<file path="config.mk">
export PLATFORM = ihp-sg13g2
export DESIGN_NAME = ram_port_arbiter
export DESIGN_NICKNAME = d
export VERILOG_FILES = /design/src/rtl/ram_port_arbiter.sv
export SDC_FILE = /design/constraint.sdc
export NUM_CORES = 1
export LEC_CHECK = 0
export BUFFER_PORTS_ARGS = -buffer_cell sg13g2_buf_4
export CAP_MARGIN = 20
export CORE_MARGIN = 30
export CORE_UTILIZATION = 51
export DETAILED_ROUTE_END_ITERATION = 6
export GPL_ROUTABILITY_DRIVEN = 0
export PLACE_DENSITY = 0.95
export SLEW_MARGIN = 15
export SYNTH_ARGS = -nofsm -noshare
export SYNTH_HDL_FRONTEND = slang
export SYNTH_SLANG_ARGS = --single-unit
</file>
<file path="constraint.sdc">
create_clock -name clk_i -period 2.91 [get_ports clk_i]
set_input_delay 0.582 -clock clk_i [delete_from_list [all_inputs] [get_ports clk_i]]
set_output_delay 0.582 -clock clk_i [all_outputs]
set_load 0.005 [all_outputs]
</file>
<file path="src/rtl/ram_port_arbiter.sv">
// Two-requester arbiter in front of a single-port synchronous RAM, with an
// optional post-reset sweep that writes a fixed value to every word.
module ram_port_arbiter #(
  parameter int                ADDR_W    = 13,
  parameter int                DATA_W    = 2,
  parameter bit                CLEAR_EN  = 1'b1,
  parameter logic [DATA_W-1:0] CLEAR_VAL = '0
) (
  input  logic              clk_i,
  input  logic              rst_i,
  input  logic              req0_i,
  input  logic              we0_i,
  input  logic [ADDR_W-1:0] addr0_i,
  input  logic [DATA_W-1:0] di0_i,
  input  logic              req1_i,
  input  logic              we1_i,
  input  logic [ADDR_W-1:0] addr1_i,
  input  logic [DATA_W-1:0] di1_i,
  output logic              ack0_o,
  output logic              ack1_o,
  output logic [DATA_W-1:0] do0_o,
  output logic [DATA_W-1:0] do1_o,
  output logic              dv0_o,
  output logic              dv1_o,
  output logic              ram_en_o,
  output logic              ram_we_o,
  output logic [ADDR_W-1:0] ram_addr_o,
  output logic [DATA_W-1:0] ram_di_o,
  input  logic [DATA_W-1:0] ram_do_i,
  output logic              busy_o
);

  typedef enum logic {
    ST_CLEAR,
    ST_SERVE
  } state_e;

  localparam state_e            RST_STATE = CLEAR_EN ? ST_CLEAR : ST_SERVE;
  localparam logic [ADDR_W-1:0] LAST_ADDR = '1;

  state_e              state_q, state_d;
  logic [ADDR_W-1:0]   cnt_q, cnt_d;
  logic                pri_q, pri_d;   // 0: requester 0 wins a tie, 1: requester 1
  logic                dv0_q, dv0_d;
  logic                dv1_q, dv1_d;
  logic                grant0, grant1;

  // NOTE: state registers use non-blocking assignments so every flop samples
  // the pre-edge values; blocking here would create order-dependent races.
  always_ff @(posedge clk_i) begin
    if (rst_i) begin
      state_q <= RST_STATE;
      cnt_q   <= '0;
      pri_q   <= 1'b0;
      dv0_q   <= 1'b0;
      dv1_q   <= 1'b0;
    end else begin
      state_q <= state_d;
      cnt_q   <= cnt_d;
      pri_q   <= pri_d;
      dv0_q   <= dv0_d;
      dv1_q   <= dv1_d;
    end
  end

  // NOTE: every signal driven here gets a default first, so no path through
  // the case/if tree can leave one unassigned and infer a latch.
  always_comb begin
    state_d    = state_q;
    cnt_d      = cnt_q;
    pri_d      = pri_q;
    grant0     = 1'b0;
    grant1     = 1'b0;
    ram_en_o   = 1'b0;
    ram_we_o   = 1'b0;
    ram_addr_o = '0;
    ram_di_o   = '0;
    busy_o     = 1'b0;

    // Reset is synchronous for the state, but the port is quiet immediately.
    if (!rst_i) begin
      case (state_q)
        ST_CLEAR: begin
          busy_o     = 1'b1;
          ram_en_o   = 1'b1;
          ram_we_o   = 1'b1;
          ram_addr_o = cnt_q;
          ram_di_o   = CLEAR_VAL;
          if (cnt_q == LAST_ADDR) begin
            state_d = ST_SERVE;
            cnt_d   = '0;
          end else begin
            cnt_d = cnt_q + 1'b1;
          end
        end

        ST_SERVE: begin
          grant0 = req0_i & (~req1_i | ~pri_q);
          grant1 = req1_i & ~grant0;
          if (grant0) begin
            ram_en_o   = 1'b1;
            ram_we_o   = we0_i;
            ram_addr_o = addr0_i;
            ram_di_o   = di0_i;
            pri_d      = 1'b1;
          end else if (grant1) begin
            ram_en_o   = 1'b1;
            ram_we_o   = we1_i;
            ram_addr_o = addr1_i;
            ram_di_o   = di1_i;
            pri_d      = 1'b0;
          end
        end

        default: state_d = RST_STATE;
      endcase
    end
  end

  // Read data returns one cycle after the grant; tag it with its owner.
  assign dv0_d  = grant0 & ~we0_i;
  assign dv1_d  = grant1 & ~we1_i;

  assign ack0_o = grant0;
  assign ack1_o = grant1;
  assign dv0_o  = dv0_q & ~rst_i;
  assign dv1_o  = dv1_q & ~rst_i;
  assign do0_o  = ram_do_i;
  assign do1_o  = ram_do_i;

endmodule

</file>
==> results.py, run 1 <==
metrics = {
    "place": {
        "place_area_um2": 2940,
        "place_inst": 220,
        "hpwl_mm": 5.13,
        "io_buffer_count": 57,
    },
    "global_route": {
        "grt_max_degree": 9,
        "grt_usage": 0.0532,
        "gr-total-overflow": 0,
        "use_metal3": 0.0731,
        "grt_pass1_vias": 1231,
        "antenna_found_initial": 0,
        "gr-usage-metal2": 0.148,
        "metal4_usage": 0.000296,
        "grt_first_pass_wirelength_mm": 8.76,
        "top_usage_layer": "Metal2",
    },
    "clocking": {
        "cts_buffers": 5,
        "cts-resized-gates": 0,
        "clock_sinks": 17,
        "ctsHoldBuffers": 0,
        "clkTransAtPathRegs_ns": 0.06,
        "tritoncts": "built",
        "clock_path_buffers": 2,
        "cts_setup_buffers": 0,
        "cts_htree_levels": 2,
        "cts_root_buffer": "buf_2",
        "clkLatencyLatePin_ns": 0.19,
    },
    "synth": {
        "syn_area_per_cell_um2": 13.6,
        "ys_top_cells_by_area": "dfrbpq_1 (41%), nand2_1 (11%), a22oi_1 (8.5%)",
        "synth_cell_types": 22,
        "synth_top_area_share": 0.407,
        "syn-instance-count": 150,
        "syn_area_um2": 2050,
        "yosys.area.top_type": "dfrbpq_1",
        "synth-seq-cells": 17,
        "ys_seq_area_frac": 0.407,
        "synth_ff_type": "dfrbpq_1",
        "ys_warn_count": 1,
    },
    "floorplan": {
        "die_h_um": 123,
        "fp.dieW_um": 123,
        "die_area_um2": 15200,
        "start_util": 0.538,
        "core_area_um2": 3800,
        "ios": 64,
        "tap_cells": 0,
        "rows": 16,
    },
    "timing": {
        "period_minus_slack_ns": 2.08,
        "finalHoldViolCount": 0,
        "drv_fanout": 0,
        "final.setup.tns_ns": 0,
        "setup_viol": 0,
        "drv_slew": 0,
        "slew_headroom": 0.890,
        "skew_ns": 0.00372,
        "worstMarginPinSlew_ns": 0.277,
        "post-route-period-util": 0.715,
        "fmax_ghz": 0.481,
        "rsz0062_at_grt": "no",
    },
    "route": {
        "viasPerCell": 5.45,
        "avgRoutedWirePerCell_um": 25.8,
        "drtIter0Drc": 118,
        "first_pass_iters": 4,
        "ant_nets": 0,
        "dr_total_vias": 1242,
        "route.detailed.drc": 0,
        "wirelength_mm": 5.89,
    },
    "flow_run": {
        "maxCapViolations": 0,
    },
    "cells_and_area": {
        "fin_cells": 228,
        "fin_area_um2": 3010,
        "final_cell_mix": "buf_4 (57), nand2_1 (30), nor2_1 (21), dfrbpq_1 (17), tiehi (17)",
        "diodes": 0,
        "area_growth_pct": 46.9,
        "fin_util": 0.791,
        "nets": 265,
        "drive_above_1_share": 0.272,
        "layout_commonest_cell": "buf_4",
    },
    "worst_setup_path": {
        "startpoint_type": "input port",
        "crit_type": "in -> out",
        "path_max_fanout": 8,
        "r2r_cells": 4,
        "end_kind": "output port",
        "crit_arrival_ns": 1.50,
        "crit_required_ns": 2.33,
        "r2r_setup_slack_ns": 1.77,
    },
    "hold_path": {
        "hold_path_class": "reg -> reg",
        "whs_path_depth": 2,
    },
    "pwr": {
        "internal_power_mw": 0.386,
        "switching_power_mw": 0.0772,
        "ir_worst_vdd_v": 0.00156,
        "total_leakage_power_nw": 74.5,
        "p_per_area_nw_per_um2": 154,
        "swShare": 0.167,
        "clock_power_share": 0.202,
        "pwr-share-comb": 0.105,
        "pwr-share-seq": 0.693,
    },
    "outcome": {
        "status": "completed",
    },
}
sequential cells by signal, indices dropped and copies added, names as in the netlist:
register,flops
dv0_q,1
cnt_q,13
state_q,1
dv1_q,1
pri_q,1
final cells by class:
cell class                 count  area (um^2)
timing repair buffer          66          893
sequential                    17          833
inverter                       4         21.8
tie                           17          123
clock inverter                 3         16.3
fill                         161          797
multi-input combinational    116         1070
clock buffer                   5         45.4
synthesized netlist by cell type (3+ instances only):
master / n
nor2b_1: 9
nor3_1: 3
inv_1: 4
buf_2: 4
nand3_1: 7
nor4_1: 4
a22oi_1: 16
xnor2_1: 7
nand4_1: 4
nand2b_1: 5
nor2_1: 21
dfrbpq_1: 17
nand2_1: 30
xor2_1: 3
buf_1: 7
routing by layer:
layer	vias to the layer above	wire [um]
Metal5	-	0
Metal4	0	273
Metal3	41	2290
Metal2	548	3320
Metal1	653	-
cells by family (layout without fill, tap and decap cells):
| logic type | count (synthesis) | count (layout) | synth area share |
|---|---|---|---|
| other | 1 | 17 | 0.00355 |
| DFF | 17 | 17 | 0.407 |
| and+or+nand+nor | 86 | 86 | 0.347 |
| muxes | 1 | 1 | 0.00887 |
| buffers and inverters | 16 | 78 | 0.0647 |
| xor gates and xnor gates | 10 | 10 | 0.0709 |
| AOI/OAI and AO/OA | 19 | 19 | 0.0981 |
critical path, stage by stage:
cell and delay (ns):
buf_4 0.07, buf_1 0.12, nor2b_1 0.09, and3_1 0.15
buf_1 0.17, a22oi_1 0.12, o21ai_1 0.07, buf_4 0.13
power groups by stage:
stage / Clock, mW / Sequential (mW) / Combinational [mW]
after floorplan: 0 / 0.326 / 0.0142
after global placement: 0 / 0.326 / 0.0467
after detailed placement: 0 / 0.326 / 0.0481
after CTS: 0.0980 / 0.321 / 0.0482
after global routing: 0.106 / 0.320 / 0.0527
final: 0.0934 / 0.321 / 0.0486
worst paths after layout:
path | start | end
worst min register to register | cnt_q[0] | cnt_q[0]
worst min-delay path | cnt_q[0] | cnt_q[0]
worst max register to register | cnt_q[6] | cnt_q[10]
worst max-delay path | rst_i | ram_addr_o[0]
metrics by stage:
stage,worst slack [ns],total power [mW],hold WS (ns)
final,0.830,0.463,0.347
after global routing,0.729,0.480,0.369
after CTS,0.831,0.467,0.343
after detailed placement,0.832,0.374,0.323
after global placement,0.897,0.373,0.312
after floorplan,1.22,0.340,0.295
Power figures use the tool's default switching activity.
==> run 2, diff against run 1 <==
CORE_UTILIZATION = 47   (was 51)
PLACE_DENSITY = 0.9   (was 0.95)
clock period = 2.01 ns   (was 2.91 ns; I/O delays follow)
==> run 2 against run 1 <==
Hold slack lost 0.015 ns. Clock skew grew 0.0067 ns. Design area is the same. Critical path depth shrank 2. Final cell count is the same. Power grew 44%. Clock-buffer cell count is the same. Register-to-register slack lost 0.88 ns. Clock power grew 41%. Sequential share of layout area is the same. Global-route usage shrank 0.075 points. Largest power group unchanged. Worst setup slack lost 0.49 ns.
==> results.py, run 2 (synthesis results as in run 1) <==
metrics = {
    "timing": {
        "rsz0062_at_grt": "no",
        "slew_headroom": 0.873,
        "finalHoldViolCount": 0,
        "drv_slew": 0,
        "worstMarginPinSlew_ns": 0.319,
        "skew_ns": 0.0104,
        "final.setup.tns_ns": 0,
        "setup_viol": 0,
        "drv_fanout": 0,
        "fmax_ghz": 0.598,
        "post-route-period-util": 0.833,
        "period_minus_slack_ns": 1.67,
    },
    "cells_and_area": {
        "fin_area_um2": 3010,
        "nets": 265,
        "layout_commonest_cell": "buf_4",
        "largest-register": "cnt_q",
        "fillers": 220,
        "area_growth_pct": 46.9,
        "largest_reg_flops": 13,
        "final_cell_mix": "buf_4 (57), nand2_1 (30), nor2_1 (21), dfrbpq_1 (17), tiehi (17)",
        "diodes": 0,
        "drive_above_1_share": 0.272,
    },
    "worst_setup_path": {
        "crit_arrival_ns": 1.27,
        "end_kind": "output port",
        "startpoint_type": "register",
        "crit_required_ns": 1.61,
        "crit_type": "reg -> out",
        "path_max_fanout": 8,
    },
    "outcome": {
        "status": "completed",
    },
    "pwr": {
        "p_per_area_nw_per_um2": 222,
        "ir_worst_vdd_v": 0.00148,
        "swShare": 0.162,
        "pwr-share-comb": 0.106,
        "total_leakage_power_nw": 93.5,
        "total_power_mw": 0.667,
        "clock_power_share": 0.197,
        "switching_power_mw": 0.108,
        "internal_power_mw": 0.559,
        "pwr-share-seq": 0.697,
    },
    "clocking": {
        "cts_htree_levels": 2,
        "clkLatencyLatePin_ns": 0.19,
        "clock_sinks": 17,
        "clock_path_buffers": 2,
        "cts_root_buffer": "buf_2",
        "cts-resized-gates": 0,
        "clkTransAtPathRegs_ns": 0.06,
        "ctsHoldBuffers": 0,
        "cts_setup_buffers": 0,
        "tritoncts": "built",
        "cts_buffers": 5,
    },
    "route": {
        "ant_nets": 0,
        "first_pass_iters": 4,
        "drtIter0Drc": 83,
        "avgRoutedWirePerCell_um": 26.5,
        "dr_total_vias": 1246,
        "route.detailed.drc": 0,
        "viasPerCell": 5.46,
        "drt-metal2-wl_mm": 4.11,
        "dr_wl_metal3_mm": 1.71,
        "wirelength_mm": 6.04,
        "route.metal4.wl_um": 225,
    },
    "global_route": {
        "grt_pass1_vias": 1230,
        "grt_first_pass_wirelength_mm": 8.91,
        "gr-total-overflow": 0,
        "antenna_found_initial": 0,
        "grt_max_degree": 9,
        "grt_usage": 0.0524,
    },
    "floorplan": {
        "tap_cells": 0,
        "start_util": 0.488,
        "rows": 17,
        "ios": 64,
        "die_area_um2": 15900,
        "core_area_um2": 4190,
        "die_h_um": 126,
        "fp.dieW_um": 126,
    },
    "hold_path": {
        "hold_path_class": "in -> reg",
    },
    "place": {
        "place_area_um2": 2940,
        "io_buffer_count": 57,
        "hpwl_mm": 5.29,
    },
    "flow_run": {
        "maxCapViolations": 0,
    },
}
==> run 2: final cells by class <==
cell class / instances / area, um^2 / share of cell area
clock inverter: 3 / 16.3 / 0.00543
timing repair buffer: 66 / 893 / 0.297
sequential: 17 / 833 / 0.277
multi-input combinational: 116 / 1070 / 0.357
clock buffer: 5 / 45.4 / 0.0151
tie: 17 / 123 / 0.0410
inverter: 4 / 21.8 / 0.00724
==> run 2: final timing paths <==
| check | start | to | slack (ns) | depth (start not counted) |
|---|---|---|---|---|
| min reg2reg | cnt_q[0] | cnt_q[0] | 0.35 | 2 |
| max reg2reg | cnt_q[3] | cnt_q[11] | 0.89 | 4 |
| max | state_q | ram_addr_o[2] | 0.34 | 6 |
| min | we1_i | dv1_q | 0.33 | 2 |
==> run 2: power groups by stage <==
stage	registers (mW)	logic [mW]	clock network, mW
after global placement	0.472	0.0686	0
after global routing	0.464	0.0768	0.152
after detailed placement	0.472	0.0703	0
after floorplan	0.471	0.0205	0
after CTS	0.464	0.0705	0.137
final	0.465	0.0707	0.132
==> run 2: layer usage <==
metal	up-vias	share of wire	track usage
Metal1	651	-	-
Metal2	552	0.68	0.166
Metal3	43	0.28	0.0570
Metal4	0	0.037	0
Metal5	-	0	0
==> run 2: per-stage QoR <==
stage	worst slack, ns	instances	utilization	hold slack, ns
CTS	0.322	228	0.717	0.323
detailed placement	0.339	220	0.702	0.328
floorplan	0.675	166	-	0.295
global route	0.219	228	0.717	0.303
finish	0.336	228	0.717	0.331
global placement	0.420	220	0.702	0.305
==> run 2: critical path, stage by stage, from the launching register on <==
cell and delay (ns):
dfrbpq_1 0.22, nor2b_1 0.14, and3_1 0.23, buf_1 0.21, a22oi_1 0.11, nand2_1 0.07
buf_4 0.10
==> run 3, diff against run 2 <==
ABC_AREA = 1   (was default)
CORE_UTILIZATION = 48   (was 47)
PLACE_DENSITY = 0.91   (was 0.9)
clock period = 1.6 ns   (was 2.01 ns; I/O delays follow)
==> run 3 against run 2 <==
Flip-flop and latch count stayed put. Power grew 25%. Final cell count increased by 11%. Critical path type unchanged. Highest routed layer unchanged.
==> results.py, run 3 <==
metrics = {
    "synth": {
        "synth_top_area_share": 0.398,
        "synth_ff_type": "dfrbpq_1",
        "syn_area_per_cell_um2": 12.2,
        "ys_seq_area_frac": 0.398,
        "synth_common_cells": "nand2_1 (59), nand3_1 (18), nor2_1 (18)",
        "synth-seq-cells": 17,
        "ys_warn_count": 1,
        "synth_cell_types": 22,
        "syn_area_um2": 2090,
        "yosys.area.top_type": "dfrbpq_1",
        "ys_top_cells_by_area": "dfrbpq_1 (40%), nand2_1 (20%), nand3_1 (7.8%)",
        "syn-instance-count": 172,
        "synth.most_common_cell": "nand2_1",
    },
    "worst_setup_path": {
        "slowest_stage": "dfrbpq_1",
        "slowest_delay_ns": 0.20,
        "worstPathCellList": "a21oi_1, nor2b_1, nand2_2, inv_4, buf_2, nand2_1, nand3_1, buf_4",
        "crit_start": "pri_q",
        "r2r_cells": 8,
        "reg2reg_from": "state_q",
        "path_buf_inv": 3,
        "r2r_setup_slack_ns": 0.45,
        "path_max_fanout": 8,
        "r2r-end": "cnt_q[6]",
        "startpoint_type": "register",
        "crit_type": "reg -> out",
        "crit_required_ns": 1.28,
        "path_delay_family": "simple AND/OR/NAND/NOR gates",
        "end_kind": "output port",
        "crit_arrival_ns": 1.18,
    },
    "route": {
        "wirelength_mm": 5.43,
        "route.detailed.drc": 0,
        "dr_total_vias": 1238,
        "viasPerCell": 4.89,
        "ant_nets": 0,
        "first_pass_iters": 4,
        "avgRoutedWirePerCell_um": 21.4,
        "drtIter0Drc": 94,
    },
    "place": {
        "place_inst": 245,
        "place_area_um2": 3010,
        "post-place-ws_ns": 0.109,
        "io_buffer_count": 57,
        "hpwl_mm": 4.67,
    },
    "pwr": {
        "p_per_area_nw_per_um2": 269,
        "total_power_mw": 0.831,
        "total_leakage_power_nw": 91.6,
        "ir_worst_vdd_v": 0.00329,
    },
    "cells_and_area": {
        "fin_cells": 253,
        "regArea_um2": 835,
        "multi_input_area_um2": 1070,
        "largest_reg_flops": 13,
        "area_growth_pct": 47.5,
        "drive_above_1_share": 0.304,
        "fin_util": 0.731,
        "diodes": 0,
        "fillers": 214,
        "nets": 290,
        "largest-register": "cnt_q",
        "fin_area_um2": 3090,
        "final_cell_mix": "nand2_1 (57), buf_4 (57), nor2_1 (18), nand3_1 (18), tiehi (17)",
    },
    "outcome": {
        "status": "completed",
    },
    "clocking": {
        "clock_sinks": 17,
        "clkLatencyLatePin_ns": 0.19,
        "tritoncts": "built",
        "cts_htree_levels": 2,
        "clock_path_buffers": 2,
        "cts_buffers": 5,
        "clkTransAtPathRegs_ns": 0.06,
        "cts_root_buffer": "buf_2",
    },
    "hold_path": {
        "worstHoldStart": "we1_i",
        "whs_path_depth": 2,
        "hold_path_class": "in -> reg",
        "holdPathEnd": "dv1_q",
    },
    "timing": {
        "skew_ns": 0.00709,
        "setup_slack_ns": 0.101,
        "period_minus_slack_ns": 1.50,
        "fmax_ghz": 0.667,
        "finalHoldViolCount": 0,
        "post-route-period-util": 0.937,
        "drv_fanout": 0,
        "worstMarginPinSlew_ns": 0.276,
        "finalHoldWorstSlack_ns": 0.257,
        "final.setup.tns_ns": 0,
        "slew_headroom": 0.890,
        "setup_viol": 0,
        "drv_slew": 0,
    },
    "global_route": {
        "antenna_found_initial": 0,
        "grt_pass1_vias": 1276,
        "grt_usage": 0.0478,
        "gr-total-overflow": 0,
        "grt_max_degree": 9,
        "grt_first_pass_wirelength_mm": 8.22,
    },
    "flow_run": {
        "maxCapViolations": 0,
    },
    "floorplan": {
        "start_util": 0.495,
        "die_area_um2": 15900,
        "fp.dieW_um": 126,
        "tap_cells": 0,
        "rows": 17,
        "core_area_um2": 4230,
        "die_h_um": 126,
        "ios": 64,
    },
}
## run 3: worst max-delay path by stage
stage	cells after the start	endpoint	slack [ns]
2_1_floorplan	7	ram_addr_o[10]	0.45
3_3_place_gp	9	ram_addr_o[10]	0.15
3_5_place_dp	9	ram_addr_o[10]	0.11
4_1_cts	8	ram_addr_o[10]	0.05
5_1_grt	8	ram_addr_o[6]	-0.02
6_report	8	ram_addr_o[4]	0.10
## run 3: routing by layer
layer	up-vias	part of all wire	global-route usage	wire, um
Metal3	9	0.49	0.0849	2650
Metal4	0	0.0059	0	32
Metal1	694	-	-	-
Metal5	-	0	0	0
Metal2	535	0.51	0.108	2750
## run 3: logic make-up after synthesis
kind of cell	count (synthesis)	share of synthesized area
buffers and inverters	24	0.0927
AO/OA/AOI/OAI	10	0.0459
other	1	0.00347
flip-flops	17	0.398
AND/OR/NAND/NOR	120	0.460
## run 3: area by class of cell
type | instances | share of cell area
clock buffers | 5 | 0.0147
clock inverters | 3 | 0.00529
inverters | 16 | 0.0358
multi-input cells | 130 | 0.345
flip-flops and latches | 17 | 0.270
tie cells | 17 | 0.0400
repair buffers | 65 | 0.288
## run 3: report_power, final
| group | total, mW | internal [mW] | switching [mW] |
|---|---|---|---|
| logic | 0.0843 | 0.0544 | 0.0299 |
| clock network | 0.166 | 0.0676 | 0.0985 |
| registers | 0.581 | 0.577 | 0.00344 |
## run 3: timing repair
| item | 4_1_cts | 5_1_grt |
|---|---|---|
| setup buffers | 0 | 0 |
| endpoints found under the setup margin | 2 | 8 |
| pin swaps | 0 | 0 |
| hold buffers | 0 | 0 |
| gates resized for setup | 1 | 5 |
